--- src/rtl/multicycle_cpu_pkg.sv ---
// Shared definitions for the multicycle CPU: opcodes, FSM states and
// instruction field positions.
package multicycle_cpu_pkg;

   typedef enum logic [3:0] {
      OP_MV   = 4'd0,
      OP_ADD  = 4'd1,
      OP_SUB  = 4'd2,
      OP_CMP  = 4'd3,
      OP_LD   = 4'd4,
      OP_ST   = 4'd5,
      OP_MVHI = 4'd6,
      OP_J    = 4'd8,
      OP_JZ   = 4'd9,
      OP_JN   = 4'd10,
      OP_CALL = 4'd12,
      OP_HALT = 4'd15
   } opcode_e;

   typedef enum logic [2:0] {
      FETCH,
      FETCH_WAIT,
      EXEC,
      MEM,
      MEM_WAIT,
      HALT
   } state_e;

   localparam int OP_LSB    = 0;
   localparam int OP_MSB    = 3;
   localparam int I_BIT     = 4;
   localparam int RX_LSB    = 5;
   localparam int RX_MSB    = 7;
   localparam int RY_LSB    = 8;
   localparam int RY_MSB    = 10;
   localparam int IMM8_LSB  = 8;
   localparam int IMM8_MSB  = 15;
   localparam int IMM11_LSB = 5;
   localparam int IMM11_MSB = 15;
   localparam int LINK_REG  = 7;

endpackage

--- src/rtl/multicycle_cpu_regfile.sv ---
// Register file: two combinational read ports, one synchronous write port,
// all registers cleared by the synchronous reset.
module multicycle_cpu_regfile #(
   parameter int DATA_W = 16,
   parameter int NREGS  = 8
) (
   input  logic                       clk,
   input  logic                       reset,
   input  logic [$clog2(NREGS)-1:0]   ra_addr,
   output logic [DATA_W-1:0]          ra_data,
   input  logic [$clog2(NREGS)-1:0]   rb_addr,
   output logic [DATA_W-1:0]          rb_data,
   input  logic                       wr_en,
   input  logic [$clog2(NREGS)-1:0]   wr_addr,
   input  logic [DATA_W-1:0]          wr_data
);

   logic [DATA_W-1:0] regs_q [NREGS];
   logic [DATA_W-1:0] regs_d [NREGS];

   always_comb begin
      regs_d = regs_q;
      if (wr_en) begin
         regs_d[wr_addr] = wr_data;
      end
   end

   always_ff @(posedge clk) begin
      if (reset) begin
         regs_q <= '{default: '0};
      end else begin
         regs_q <= regs_d;
      end
   end

   assign ra_data = regs_q[ra_addr];
   assign rb_data = regs_q[rb_addr];

endmodule

--- src/rtl/multicycle_cpu.sv ---
// Multicycle 16-bit-instruction CPU with a single-outstanding-request
// memory port (waitrequest / rddatavalid handshake).
module multicycle_cpu
   import multicycle_cpu_pkg::*;
#(
   parameter int DATA_W = 16,
   parameter int NREGS  = 8
) (
   input  logic              clk,
   input  logic              reset,
   output logic [DATA_W-1:0] o_mem_addr,
   output logic              o_mem_rd,
   output logic              o_mem_wr,
   output logic [DATA_W-1:0] o_mem_wrdata,
   input  logic              i_mem_waitrequest,
   input  logic [DATA_W-1:0] i_mem_rddata,
   input  logic              i_mem_rddatavalid,
   output logic              o_halted
);

   localparam int RA_W = $clog2(NREGS);

   state_e            state_q, state_d;
   logic [DATA_W-1:0] pc_q, pc_d;
   logic [15:0]       ir_q, ir_d;
   logic              z_q, z_d;
   logic              n_q, n_d;

   opcode_e           op;
   logic              imm_sel;
   logic [RA_W-1:0]   rx, ry;
   logic [DATA_W-1:0] imm8_x, imm11_x, rx_val, ry_val, b_val;
   logic [DATA_W-1:0] pc_next, jmp_target, alu_res, mvhi_val;

   logic              rf_we;
   logic [RA_W-1:0]   rf_waddr;
   logic [DATA_W-1:0] rf_wdata;

   logic              mem_rd, mem_wr;
   logic [DATA_W-1:0] mem_addr, mem_wrdata;

   assign op      = opcode_e'(ir_q[OP_MSB:OP_LSB]);
   assign imm_sel = ir_q[I_BIT];
   assign rx      = ir_q[RX_MSB:RX_LSB];
   assign ry      = ir_q[RY_MSB:RY_LSB];
   assign imm8_x  = {{(DATA_W-8){ir_q[IMM8_MSB]}}, ir_q[IMM8_MSB:IMM8_LSB]};
   assign imm11_x = {{(DATA_W-11){ir_q[IMM11_MSB]}}, ir_q[IMM11_MSB:IMM11_LSB]};

   multicycle_cpu_regfile #(.DATA_W(DATA_W), .NREGS(NREGS)) u_regfile (
      .clk     (clk),
      .reset   (reset),
      .ra_addr (rx),
      .ra_data (rx_val),
      .rb_addr (ry),
      .rb_data (ry_val),
      .wr_en   (rf_we),
      .wr_addr (rf_waddr),
      .wr_data (rf_wdata)
   );

   assign b_val      = imm_sel ? imm8_x : ry_val;
   assign pc_next    = pc_q + DATA_W'(2);
   assign jmp_target = imm_sel ? (pc_next + {imm11_x[DATA_W-2:0], 1'b0}) : rx_val;

   always_comb begin
      alu_res  = ((op == OP_SUB) || (op == OP_CMP)) ? (rx_val - b_val) : (rx_val + b_val);
      mvhi_val = rx_val;
      mvhi_val[15:8] = ir_q[IMM8_MSB:IMM8_LSB];
   end

   always_comb begin
      state_d    = state_q;
      pc_d       = pc_q;
      ir_d       = ir_q;
      z_d        = z_q;
      n_d        = n_q;
      rf_we      = 1'b0;
      rf_waddr   = rx;
      rf_wdata   = b_val;
      mem_rd     = 1'b0;
      mem_wr     = 1'b0;
      mem_addr   = '0;
      mem_wrdata = '0;

      case (state_q)
         FETCH: begin
            mem_rd   = 1'b1;
            mem_addr = pc_q;
            if (!i_mem_waitrequest) begin
               state_d = FETCH_WAIT;
            end
         end
         FETCH_WAIT: begin
            if (i_mem_rddatavalid) begin
               ir_d    = i_mem_rddata[15:0];
               state_d = EXEC;
            end
         end
         EXEC: begin
            state_d = FETCH;
            pc_d    = pc_next;
            case (op)
               OP_MV: rf_we = 1'b1;
               OP_ADD, OP_SUB: begin
                  rf_we    = 1'b1;
                  rf_wdata = alu_res;
                  z_d      = (alu_res == '0);
                  n_d      = alu_res[DATA_W-1];
               end
               OP_CMP: begin
                  z_d = (alu_res == '0);
                  n_d = alu_res[DATA_W-1];
               end
               OP_MVHI: begin
                  rf_we    = 1'b1;
                  rf_wdata = mvhi_val;
               end
               // Loads and stores advance the pc only once the access completes.
               OP_LD, OP_ST: begin
                  state_d = MEM;
                  pc_d    = pc_q;
               end
               OP_J:  pc_d = jmp_target;
               OP_JZ: pc_d = z_q ? jmp_target : pc_next;
               OP_JN: pc_d = n_q ? jmp_target : pc_next;
               OP_CALL: begin
                  rf_we    = 1'b1;
                  rf_waddr = RA_W'(LINK_REG);
                  rf_wdata = pc_next;
                  pc_d     = jmp_target;
               end
               default: begin
                  state_d = HALT;
                  pc_d    = pc_q;
               end
            endcase
         end
         MEM: begin
            mem_addr = ry_val;
            if (op == OP_ST) begin
               mem_wr     = 1'b1;
               mem_wrdata = rx_val;
               if (!i_mem_waitrequest) begin
                  pc_d    = pc_next;
                  state_d = FETCH;
               end
            end else begin
               mem_rd = 1'b1;
               if (!i_mem_waitrequest) begin
                  state_d = MEM_WAIT;
               end
            end
         end
         MEM_WAIT: begin
            if (i_mem_rddatavalid) begin
               rf_we    = 1'b1;
               rf_wdata = i_mem_rddata;
               pc_d     = pc_next;
               state_d  = FETCH;
            end
         end
         HALT: begin
            state_d = HALT;
         end
         default: state_d = FETCH;
      endcase
   end

   always_ff @(posedge clk) begin
      if (reset) begin
         state_q <= FETCH;
         pc_q    <= '0;
         ir_q    <= '0;
         z_q     <= 1'b0;
         n_q     <= 1'b0;
      end else begin
         state_q <= state_d;
         pc_q    <= pc_d;
         ir_q    <= ir_d;
         z_q     <= z_d;
         n_q     <= n_d;
      end
   end

   // The state register already holds FETCH during reset, so the bus is forced quiet here.
   assign o_mem_rd     = mem_rd & ~reset;
   assign o_mem_wr     = mem_wr & ~reset;
   assign o_mem_addr   = reset ? '0 : mem_addr;
   assign o_mem_wrdata = reset ? '0 : mem_wrdata;
   assign o_halted     = (state_q == HALT) & ~reset;

endmodule
--- config.mk ---
export PLATFORM = asap7
export DESIGN_NAME = multicycle_cpu
export DESIGN_NICKNAME = d
export VERILOG_FILES = /design/src/rtl/multicycle_cpu_pkg.sv /design/src/rtl/multicycle_cpu_regfile.sv /design/src/rtl/multicycle_cpu.sv
export SDC_FILE = /design/constraint.sdc
export NUM_CORES = 1
export LEC_CHECK = 0
export ABC_AREA = 1
export ABC_CLOCK_PERIOD_IN_PS = 920
export BUFFER_PORTS_ARGS = -buffer_cell BUFx4_ASAP7_75t_R
export CORE_MARGIN = 2
export CORE_UTILIZATION = 40
export CORNER = WC
export CTS_CLUSTER_DIAMETER = 40
export DETAILED_ROUTE_END_ITERATION = 10
export PLACE_DENSITY = 0.69
export SYNTH_ARGS = -nofsm -noshare
export SYNTH_HDL_FRONTEND = slang
export SYNTH_HIERARCHICAL = 1
export SYNTH_MINIMUM_KEEP_SIZE = 0
export SYNTH_SLANG_ARGS = --single-unit
--- constraint.sdc ---
# times in ps, capacitances in fF
create_clock -name clk -period 920 [get_ports clk]
set_input_delay 92 -clock clk [delete_from_list [all_inputs] [get_ports clk]]
set_output_delay 92 -clock clk [all_outputs]
set_load 10 [all_outputs]
Yosys cells after proc, flatten, opt, wreduce, memory -nomap -nowiden
Index checks and enable logic that the tools add are counted.
Storage, ports and cells
  register bits: 165
  output and inout bits: 35
  word-level logic and storage cells: 110
Cells by class
  $add $sub $neg: 4
  $lt $le $gt $ge: 4
  equal/unequal tests: 21
  muxes and demuxes: 44
  bitwise gates (word level): 7
  reduce and logical (&&, ||, !) cells: 17
Operators by type and width (number)
  2-to-1 mux 16 bit: 18
  bitwise mux 128 bit: 1
  binary-select mux 16 bit (select 3 bit): 2
  one-hot mux 16 bit (3 select lines): 2
  one-hot mux 16 bit (2 select lines): 2
  one-hot mux 16 bit (4 select lines): 1
  demux 16 bit (select 3 bit): 1
  adder 16 bit: 2
  2-to-1 mux 3 bit: 8
  one-hot mux 3 bit (6 select lines): 1
  adder 16 x 2 -> 16 bit, second input constant: 1
  == test 4 bit, second input constant: 4
  logical NOT 16 bit: 1
  subtractor 16 bit: 1
  == test 4 x 3 -> 1 bit, second input constant: 3
  >= comparator 4 bit, second input constant: 3
  NOT 3 -> 4 bit: 3
  != test 2 bit, second input constant: 5
  OR reduction 5 bit: 2
  OR reduction 9 bit: 1
  == test 4 x 2 -> 1 bit, second input constant: 2
  == test 3 x 2 -> 1 bit, second input constant: 2
  == test 3 bit, second input constant: 2
  one-hot mux 3 bit (2 select lines): 1
  other kinds (18): 28

Depth between registers and ports, before layout
Gate-level depths: netlist (run 1).
  depth in word-level cells: 10
  gate-level depth with buffers: 29
  gate-level depth less buffers: 27

Cells and area by module
The synthesis (run 1) kept the hierarchy.
Modules (own cells, without submodules)
  multicycle_cpu_regfile: times used 1, cells each 1042, area each 127.371 µm²
  multicycle_cpu: times used 1, cells each 958, area each 99.479 µm²

Least setup slack after synthesis (run 1)
OpenSTA, ideal clock, no wires.
  path kind: reg-to-reg
  start point: register ir_q[9]
  end point: register u_regfile/regs_q[30] (netlist name)
  arrival time: 987.9 ps
  setup slack: -97.8 ps
  stages on the path, launching flop included: 27
  period minus slack after synthesis: 1017.8 ps
  path through: DFFHQNx1 -> INVx1 -> BUFx3 -> INVx1 -> BUFx6f -> NAND2x1 -> AOI21x1 -> AOI22x1 -> AND2x2 -> NOR2x2 -> NAND2x2 -> NOR2x2 -> NAND2x1 -> OAI21x1 -> XOR2x2 -> XOR2x2 -> INVx1 -> NOR2x1 -> AND3x1 -> OAI21x1 -> NAND3x1 -> AND3x1 -> NOR2x1 -> OAI21x1 -> INVx1 -> OR3x1 -> AOI21x1
Between the ends
  word-level cells in the longest chain between the ends: 10
  elaborated cells between the ends (all ways): 12
  those cells by class: add/sub: 2; mux: 9; bitwise: 1
RTL lines
  start: declaration: line multicycle_cpu.sv:25  | logic [15:0] ir_q, ir_d;
  start signal: assignment: line multicycle_cpu.sv:179  | ir_q <= ir_d;
  NOT 3 -> 4 bit (not written as such) *: line multicycle_cpu_regfile.sv:37  | assign rb_data = regs_q[rb_addr];
  binary-select mux 16 bit (select 3 bit) *: line multicycle_cpu_regfile.sv:37
  2-to-1 mux 16 bit (not written as such) * (2 in a row): line multicycle_cpu_regfile.sv:37
  named net ry_val[1]: line multicycle_cpu.sv:32  | logic [DATA_W-1:0] imm8_x, imm11_x, rx_val, ry_val, b_val;
  2-to-1 mux 16 bit *: line multicycle_cpu.sv:61  | assign b_val = imm_sel ? imm8_x : ry_val;
  adder 16 bit / subtractor 16 bit (equally long branches): line multicycle_cpu.sv:66  | alu_res = ((op == OP_SUB) || (op == OP_CMP)) ? (rx_val - b_val) : (rx_val + b_val);
  2-to-1 mux 16 bit *: line multicycle_cpu.sv:66
  one-hot mux 16 bit (3 select lines) *: line multicycle_cpu.sv:102  | case (op)
  one-hot mux 16 bit (2 select lines) *: line multicycle_cpu.sv:85  | case (state_q)
  named net rf_wdata[14]: line multicycle_cpu.sv:37  | logic [DATA_W-1:0] rf_wdata;
  bitwise mux 128 bit *: line multicycle_cpu_regfile.sv:24  | regs_d[wr_addr] = wr_data;
  end signal: assignment: line multicycle_cpu_regfile.sv:32  | regs_q <= regs_d;
  end: declaration: line multicycle_cpu_regfile.sv:18  | logic [DATA_W-1:0] regs_q [NREGS];
Mark *: on every way through the listed nets, which the timed path passes. The rest lies on a longest branch. The select of a mux whose other input is x is not followed.
A chain may end at the register's enable or synchronous reset.

Worst setup path after layout (run 1)
  start point: register ir_q[9]
  end point: register u_regfile/regs_q[126] (netlist name)
Same word-level chain as after synthesis.

==> flow_summary.json, run 1 <==
{
  "outcome": "finished, violations left",
  "failed_checks": "negative setup slack",
  "required_ps": 1005,
  "max_freq_mhz": 1009,
  "h-tree-depth": 4,
  "place.port_buffers": 54,
  "fin_worst_skew_ps": 9.560,
  "hpwl_um": 5025,
  "critPathCaptureType": "register",
  "period_needed_ps": 990.8,
  "synth_ff_type": "DFFHQNx1",
  "crit_path_start_kind": "register",
  "num_rows": 87,
  "cpMaxStageDelayCell": "DFFHQNx1",
  "hold_path_class": "input port to register",
  "clk_path_buf_depth": 2,
  "fin_nets": 2169,
  "synthArstFlopShare": 0,
  "path_common_cell": "AOI21x1",
  "setup_viol": 87,
  "num_antenna_cells": 0,
  "clk_pin_slew_ps": 21,
  "grt_start_max_net_pins": 65,
  "yosysTopAreaCellShare": 0.2121,
  "gp_congestion": 0.6663,
  "avgViaCountPerCell": 8.399,
  "netlist_instances": 2000,
  "drv_cap": 0,
  "timing.max_slew.rel_slack": 0.1357,
  "syn_area_sq_um": 226.9,
  "wl_per_cell_um": 2.913,
  "min_period_over_period": 1.077,
  "synth.distinct_cells": 40,
  "drt_iter0_markers": 476,
  "critPathKind": "register to register",
  "cpPeakStageDelay_ps": 100,
  "grt_pass1_vias": 17084,
  "p_leak_uw": 3.455,
  "ios": 55,
  "first_pass_iters": 7,
  "synth.area.top_cells": "DFFHQNx1, AOI21x1, AO21x1, OAI21x1, NAND2x1",
  "cts_hold_buf": 0,
  "final_core_util": 0.4550,
  "grt_usage": 0.1035,
  "cts_inserted_buffers": 17,
  "cts_tree": "done",
  "powerDensity_nw_per_um2": 7265,
  "fin_area_sq_um": 254.0,
  "clk_latency_ps": 119,
  "cts-root-buf": "BUFx8",
  "rsz0062_at_grt": "yes",
  "ir_drop_uv": 3283,
  "grt_pass1_wl_um": 9949,
  "synth_seq_cells": 165,
  "crit_fanout": 8,
  "ant_nets": 0,
  "tightest_slew_ps": 276.6,
  "overflow": 0,
  "syn2layout_area_growth_pct": 11.95,
  "cts.sinks": 165,
  "die_h_um": 27.81,
  "hold_viol": 0,
  "drv_slew": 0,
  "drc_errors": 0,
  "n_fill_cell": 2696,
  "synth_fp_nets": 2023,
  "synth.avg_cell_area_sq_um": 0.1134,
  "fp.coreArea_sq_um": 558.1,
  "initial_core_util": 0.4065,
  "dieArea_sq_um": 773.6,
  "num_vias": 19594,
  "ys_warn_count": 33,
  "final_layout_size_suffix_gt1_frac": 0.2770,
  "yosysTopAreaCell": "DFFHQNx1",
  "place_area_sq_um": 240.0,
  "ys_seq_area_frac": 0.2121,
  "setup_ws_ps": -70.80,
  "wl_um": 6795,
  "die_w_um": 27.81,
  "worstPathArrival_ps": 1076
}
## cells by family after synthesis
logic type | synth area share
AOI/OAI and AO/OA | 0.4347
and+or+nand+nor | 0.2196
buffers and inverters | 0.1094
DFF | 0.2121
xor gates and xnor gates | 0.01980
adders and majority gates | 0.004435
## layout by cell type (no fill, tap or decap), drive strengths merged
cell type and n:
MAJ 3, OR2 2, AO21 182, XOR2 25, XNOR2 3, DFFHQN 165, OR4 2, NAND3 16
OA21 41, AO22 1, NAND2 190, OAI21 136, AOI22 35, NOR2 102, AOI221 8, AND3 26
OAI22 1, AND2 63, OR3 123, FA 3, NOR3 5, CKINVDC 5, AOI211 2, BUF 326
INV 223, AOI21 394, AO221 20, AND4 2, AO32 32, OA211 23
## flip-flops by register name (all words and copies together) (netlist names)
register          flops
ir_q                 16
n_q                   1
pc_q                 16
state_q               3
u_regfile/regs_q    128
z_q                   1
## power breakdown
group | internal, uW | switching, uW | total (uW)
combinational | 584 | 856 | 1440
clock | 110 | 85.5 | 196
sequential | 192 | 13.5 | 206
total | 886 | 955 | 1840
## cell type report
| class | count | area (sq um) | share of cell area |
|---|---|---|---|
| well taps | 174 | 5.074 | 0.01998 |
| flip-flops and latches | 165 | 48.13 | 0.1895 |
| repair buffers | 308 | 27.15 | 0.1069 |
| multi-input cells | 1440 | 155.1 | 0.6106 |
| inverters | 214 | 10.45 | 0.04116 |
| clock inverters | 14 | 2.581 | 0.01016 |
| clock buffers | 18 | 5.511 | 0.02170 |
## layer usage
layer,up-vias,track usage,wire [um]
M5,10,0.02723,245
M7,-,0,0
M3,1554,0.2128,3393
M2,10696,0.2237,2244
M4,196,0.03749,898
M6,0,0.001349,13
M1,7138,-,-
## critical path, delay by kind of cell, from the launching register on
kind / cells / cell delay (ps)
AOI/OAI and AO/OA: 10 / 273
buffers and inverters: 7 / 231
DFF: 1 / 100
and+or+nand+nor: 11 / 344
## cells in the mapped netlist, types with 3 or more instances
cell type / instances
NAND3x1: 15
INVx2: 20
OA21x2: 41
AOI221x1: 8
NOR2x2: 14
MAJx2: 3
AND2x2: 62
AO221x1: 20
AO32x1: 32
INVx1: 191
FAx1: 3
XNOR2x2: 3
OA211x2: 23
NAND2x2: 13
NOR3x1: 5
NOR2x1: 88
OR3x1: 123
DFFHQNx1: 165
AOI22x1: 35
BUFx2: 127
XOR2x2: 25
AND3x1: 26
BUFx6f: 11
BUFx4f: 3
OAI21x1: 136
AO21x1: 182
NAND2x1: 177
AOI21x1: 394
BUFx3: 38
## path summary, 6_finish.rpt
kind,from,end,slack [ps],cells past startpoint
hold / removal,reset,u_regfile/regs_q[100],10,2
setup / recovery,ir_q[9],u_regfile/regs_q[126],-71,28
setup reg to reg,ir_q[9],u_regfile/regs_q[126],-71,28
hold reg to reg,pc_q[8],pc_q[8],97,1
## repair_timing
action / 4_1_cts / 5_1_grt
hold endpoints to repair: 0 / 0
setup buffers: 24 / 24
pin swaps: 39 / 77
cloned: 0 / 1
resized for setup: 30 / 25
endpoints found under the setup margin: 83 / 96
## through the flow
stage / std cells / setup TNS (ps) / setup slack, ps / hold slack, ps / total power, uW
floorplan: 2000 / -1014 / -27.75 / 86.02 / 1242
global placement: 2254 / -1476 / -29.48 / 90.44 / 1529
detailed placement: 2254 / -2090 / -41.56 / 91.57 / 1543
CTS: 2310 / -1871 / -39.28 / 6.741 / 1770
global route: 2333 / -6010 / -94.21 / 6.773 / 1900
finish: 2333 / -4072 / -70.80 / 9.747 / 1845
No activity file was read; power rests on OpenSTA's default activity.
==> inputs of run 2 (changes only) <==
--- a/config.mk
+++ b/config.mk
@@ -5,7 +5,6 @@
 export SDC_FILE = /design/constraint.sdc
 export NUM_CORES = 1
 export LEC_CHECK = 0
-export ABC_AREA = 1
 export ABC_CLOCK_PERIOD_IN_PS = 920
 export BUFFER_PORTS_ARGS = -buffer_cell BUFx4_ASAP7_75t_R
 export CORE_MARGIN = 2
@@ -19,3 +18,4 @@
 export SYNTH_HIERARCHICAL = 1
 export SYNTH_MINIMUM_KEEP_SIZE = 0
 export SYNTH_SLANG_ARGS = --single-unit
+export TNS_END_PERCENT = 10
==> run 2 against run 1 <==
  * The flow still finishes with violations (negative setup slack)
  * Sequential power up 9%
  * Fmax is 1.2% lower
  * Synthesized cell count is 5.3% lower
  * Clock-buffer cell count is 6 higher
  * Routed wire length down 11%
  * Via count decreased by 8.3%
  * First-iteration DRC count up 27%
  * Combinational power fell by 17%
  * Setup slack worse by 12 ps
  * Core utilization decreased by 2.3 points
  * Largest power group unchanged
  * Highest routed layer is now M7
==> flow_summary.json, run 2 <==
{
  "min_path_cells": 2,
  "drv_cap": 0,
  "synth.area.top_cells": "DFFHQNx1, OA211x2, NAND2x1, BUFx2, XNOR2x2",
  "path_cells": "INVx5 > BUFx12f > NAND2x1 > OA211x2 > OR4x1 > NAND2x2 > NAND2x2 > OR4x1 > OR5x1 > OA33x2 > XNOR2x1 > BUFx2 > XNOR2x2 > AO21x1 > AND3x1 > XNOR2x1 > OAI21x1 > AO222x2 > OA211x2",
  "fin_worst_skew_ps": 12.11,
  "wl_per_cell_um": 2.904,
  "syn_area_sq_um": 217.0,
  "r2r-end": "u_regfile/regs_q[13]",
  "setup_ws_ps": -83.10,
  "synth.distinct_cells": 47,
  "synth_most_common_cell": "NAND2x1",
  "num_antenna_cells": 0,
  "clk_latency_ps": 121,
  "fp.coreArea_sq_um": 532.9,
  "wl_um": 6051,
  "min_period_over_period": 1.090,
  "ys_warn_count": 33,
  "setup_viol": 66,
  "cts_tree": "done",
  "largest_register_ffs": 128,
  "r2r_start": "ir_q[9]",
  "top_register": "u_regfile/regs_q",
  "final_cell_mix": "NAND2x1, OA211x2, BUFx2, DFFHQNx1, INVx1",
  "synth.avg_cell_area_sq_um": 0.1145,
  "grt_usage": 0.09538,
  "syn2layout_area_growth_pct": 6.055,
  "yosysTopAreaCellShare": 0.2218,
  "grt_pass1_vias": 15431,
  "final_core_util": 0.4318,
  "cts_hold_buf": 0,
  "synth_fp_nets": 1917,
  "gp_congestion": 0.6646,
  "period_needed_ps": 1003,
  "h-tree-depth": 4,
  "place.port_buffers": 54,
  "r2r_slack_ps": -83,
  "fin_nets": 1925,
  "tightest_slew_ps": 276.1,
  "hold_end": "pc_q[15]",
  "synth_common_cells": "NAND2x1, OA211x2, BUFx2",
  "drv_slew": 0,
  "clk_pin_slew_ps": 20,
  "cts.sinks": 165,
  "failed_checks": "negative setup slack",
  "hold_path_class": "input port to register",
  "final_layout_size_suffix_gt1_frac": 0.4582,
  "num_rows": 85,
  "layout_commonest_cell": "NAND2x1",
  "max_freq_mhz": 996.9,
  "cpPeakStageDelay_ps": 98,
  "ios": 55,
  "cts_inserted_buffers": 17,
  "outcome": "finished, violations left",
  "crit_fanout": 9,
  "ys_seq_area_frac": 0.2218,
  "place_area_sq_um": 220.6,
  "top_regs": "u_regfile/regs_q (128), ir_q (16), pc_q (16)",
  "timing.max_slew.rel_slack": 0.1371,
  "rsz0062_at_grt": "yes",
  "powerDensity_nw_per_um2": 7052,
  "hold_viol": 0,
  "crit_path_start_kind": "register",
  "initial_core_util": 0.4071,
  "synth_ff_type": "DFFHQNx1",
  "die_h_um": 27.29,
  "synth_seq_cells": 165,
  "num_vias": 17958,
  "ir_drop_uv": 2893,
  "drc_errors": 0,
  "p_leak_uw": 3.389,
  "clk_path_buf_depth": 2,
  "drt_iter0_markers": 603,
  "dieArea_sq_um": 744.6,
  "cpMaxStageDelayCell": "DFFHQNx1",
  "grt_start_max_net_pins": 81,
  "die_w_um": 27.29,
  "required_ps": 1025,
  "grt_pass1_wl_um": 8815,
  "worstPathArrival_ps": 1108,
  "hpwl_um": 4562,
  "critPathKind": "register to register",
  "avgViaCountPerCell": 8.617,
  "critPathCaptureType": "register",
  "yosysTopAreaCell": "DFFHQNx1",
  "first_pass_iters": 4,
  "netlist_instances": 1894,
  "hold_start": "reset",
  "power.total_uw": 1623,
  "r2r_cells": 19,
  "synthArstFlopShare": 0,
  "place_ws_ps": -83.44,
  "ant_nets": 0,
  "worst_hold_slack_ps": 31.25,
  "cts-root-buf": "BUFx8",
  "overflow": 0,
  "fin_area_sq_um": 230.1
}
## run 2: cell types whose count changed after synthesis, moves of 51 or more
cell / previous run / this run
OAI21x1: 136 / 22
AOI21x1: 394 / 22
NAND2x1: 177 / 337
NOR2x1: 88 / 26
BUFx3: 38 / 89
OR3x1: 123 / 34
OA211x2: 23 / 295
XNOR2x2: 3 / 56
AO21x1: 182 / 94
## run 2: what timing repair did
item / 4_1_cts / 5_1_grt
endpoints found under the setup margin: 83 / 83
setup buffers: 6 / 2
gates resized for setup: 22 / 11
pin swaps: 30 / 17
gates cloned: 0 / 1
## run 2: cells by family (layout without fill, tap and decap cells)
group,Yosys count,after routing,share of synthesized area
DFF,165,165,0.2218
buffers and inverters,472,492,0.1532
AOI/OAI and AO/OA,565,565,0.3093
xor gates and xnor gates,67,67,0.04973
and+or+nand+nor,613,613,0.2577
adders and majority gates,12,12,0.008266
## run 2: where the power goes
part / switching (uW) / internal, uW
clock: 75.5 / 126
combinational: 587 / 605
sequential: 21.6 / 203
total: 685 / 935
## run 2: cell type report
class                           count  area [sq um]
Fill cell                        2555         302.8
Sequential cell                   165         48.14
Tap cell                          170         4.957
Multi-Input combinational cell   1257         136.2
Clock buffer                       24         6.765
Timing Repair Buffer              293         25.54
Inverter                          168         7.582
Clock inverter                      7        0.8894
## run 2: worst max-delay path: cells and delay by family, from the launching register on
family | cells | cell delay [ps]
AND/OR/NAND/NOR | 7 | 341
AO/OA/AOI/OAI | 6 | 305
XOR/XNOR | 3 | 126
buffers and inverters | 3 | 110
flip-flops | 1 | 98
## run 2: worst max path at each step
| stage | from | end | slack, ps | depth (start not counted) |
|---|---|---|---|---|
| 5_1_grt | ir_q[9] | u_regfile/regs_q[13] | -101 | 19 |
| 3_3_place_gp | ir_q[10] | u_regfile/regs_q[127] | -75 | 19 |
| 6_report | ir_q[9] | u_regfile/regs_q[13] | -83 | 19 |
| 2_1_floorplan | ir_q[9] | u_regfile/regs_q[111] | -131 | 21 |
| 3_5_place_dp | ir_q[10] | u_regfile/regs_q[63] | -83 | 19 |
| 4_1_cts | ir_q[9] | u_regfile/regs_q[13] | -65 | 18 |
## run 2: per-stage QoR
stage,setup TNS (ps),std cells
after global routing,-4632,2084
after CTS,-2371,2081
after floorplan,-5455,1894
final,-3608,2084
after global placement,-3848,2044
after detailed placement,-4408,2044
## run 2: layer usage
metal | vias to the layer above | part of all wire | routed length [um] | track usage
M1 | 6560 | - | - | -
M2 | 9761 | 0.34 | 2084 | 0.2138
M3 | 1470 | 0.48 | 2920 | 0.1918
M4 | 157 | 0.14 | 818 | 0.02963
M5 | 6 | 0.036 | 217 | 0.02698
M6 | 4 | 0.00099 | 6 | 0.0009122
M7 | - | 0.00050 | 3 | 0.0004529
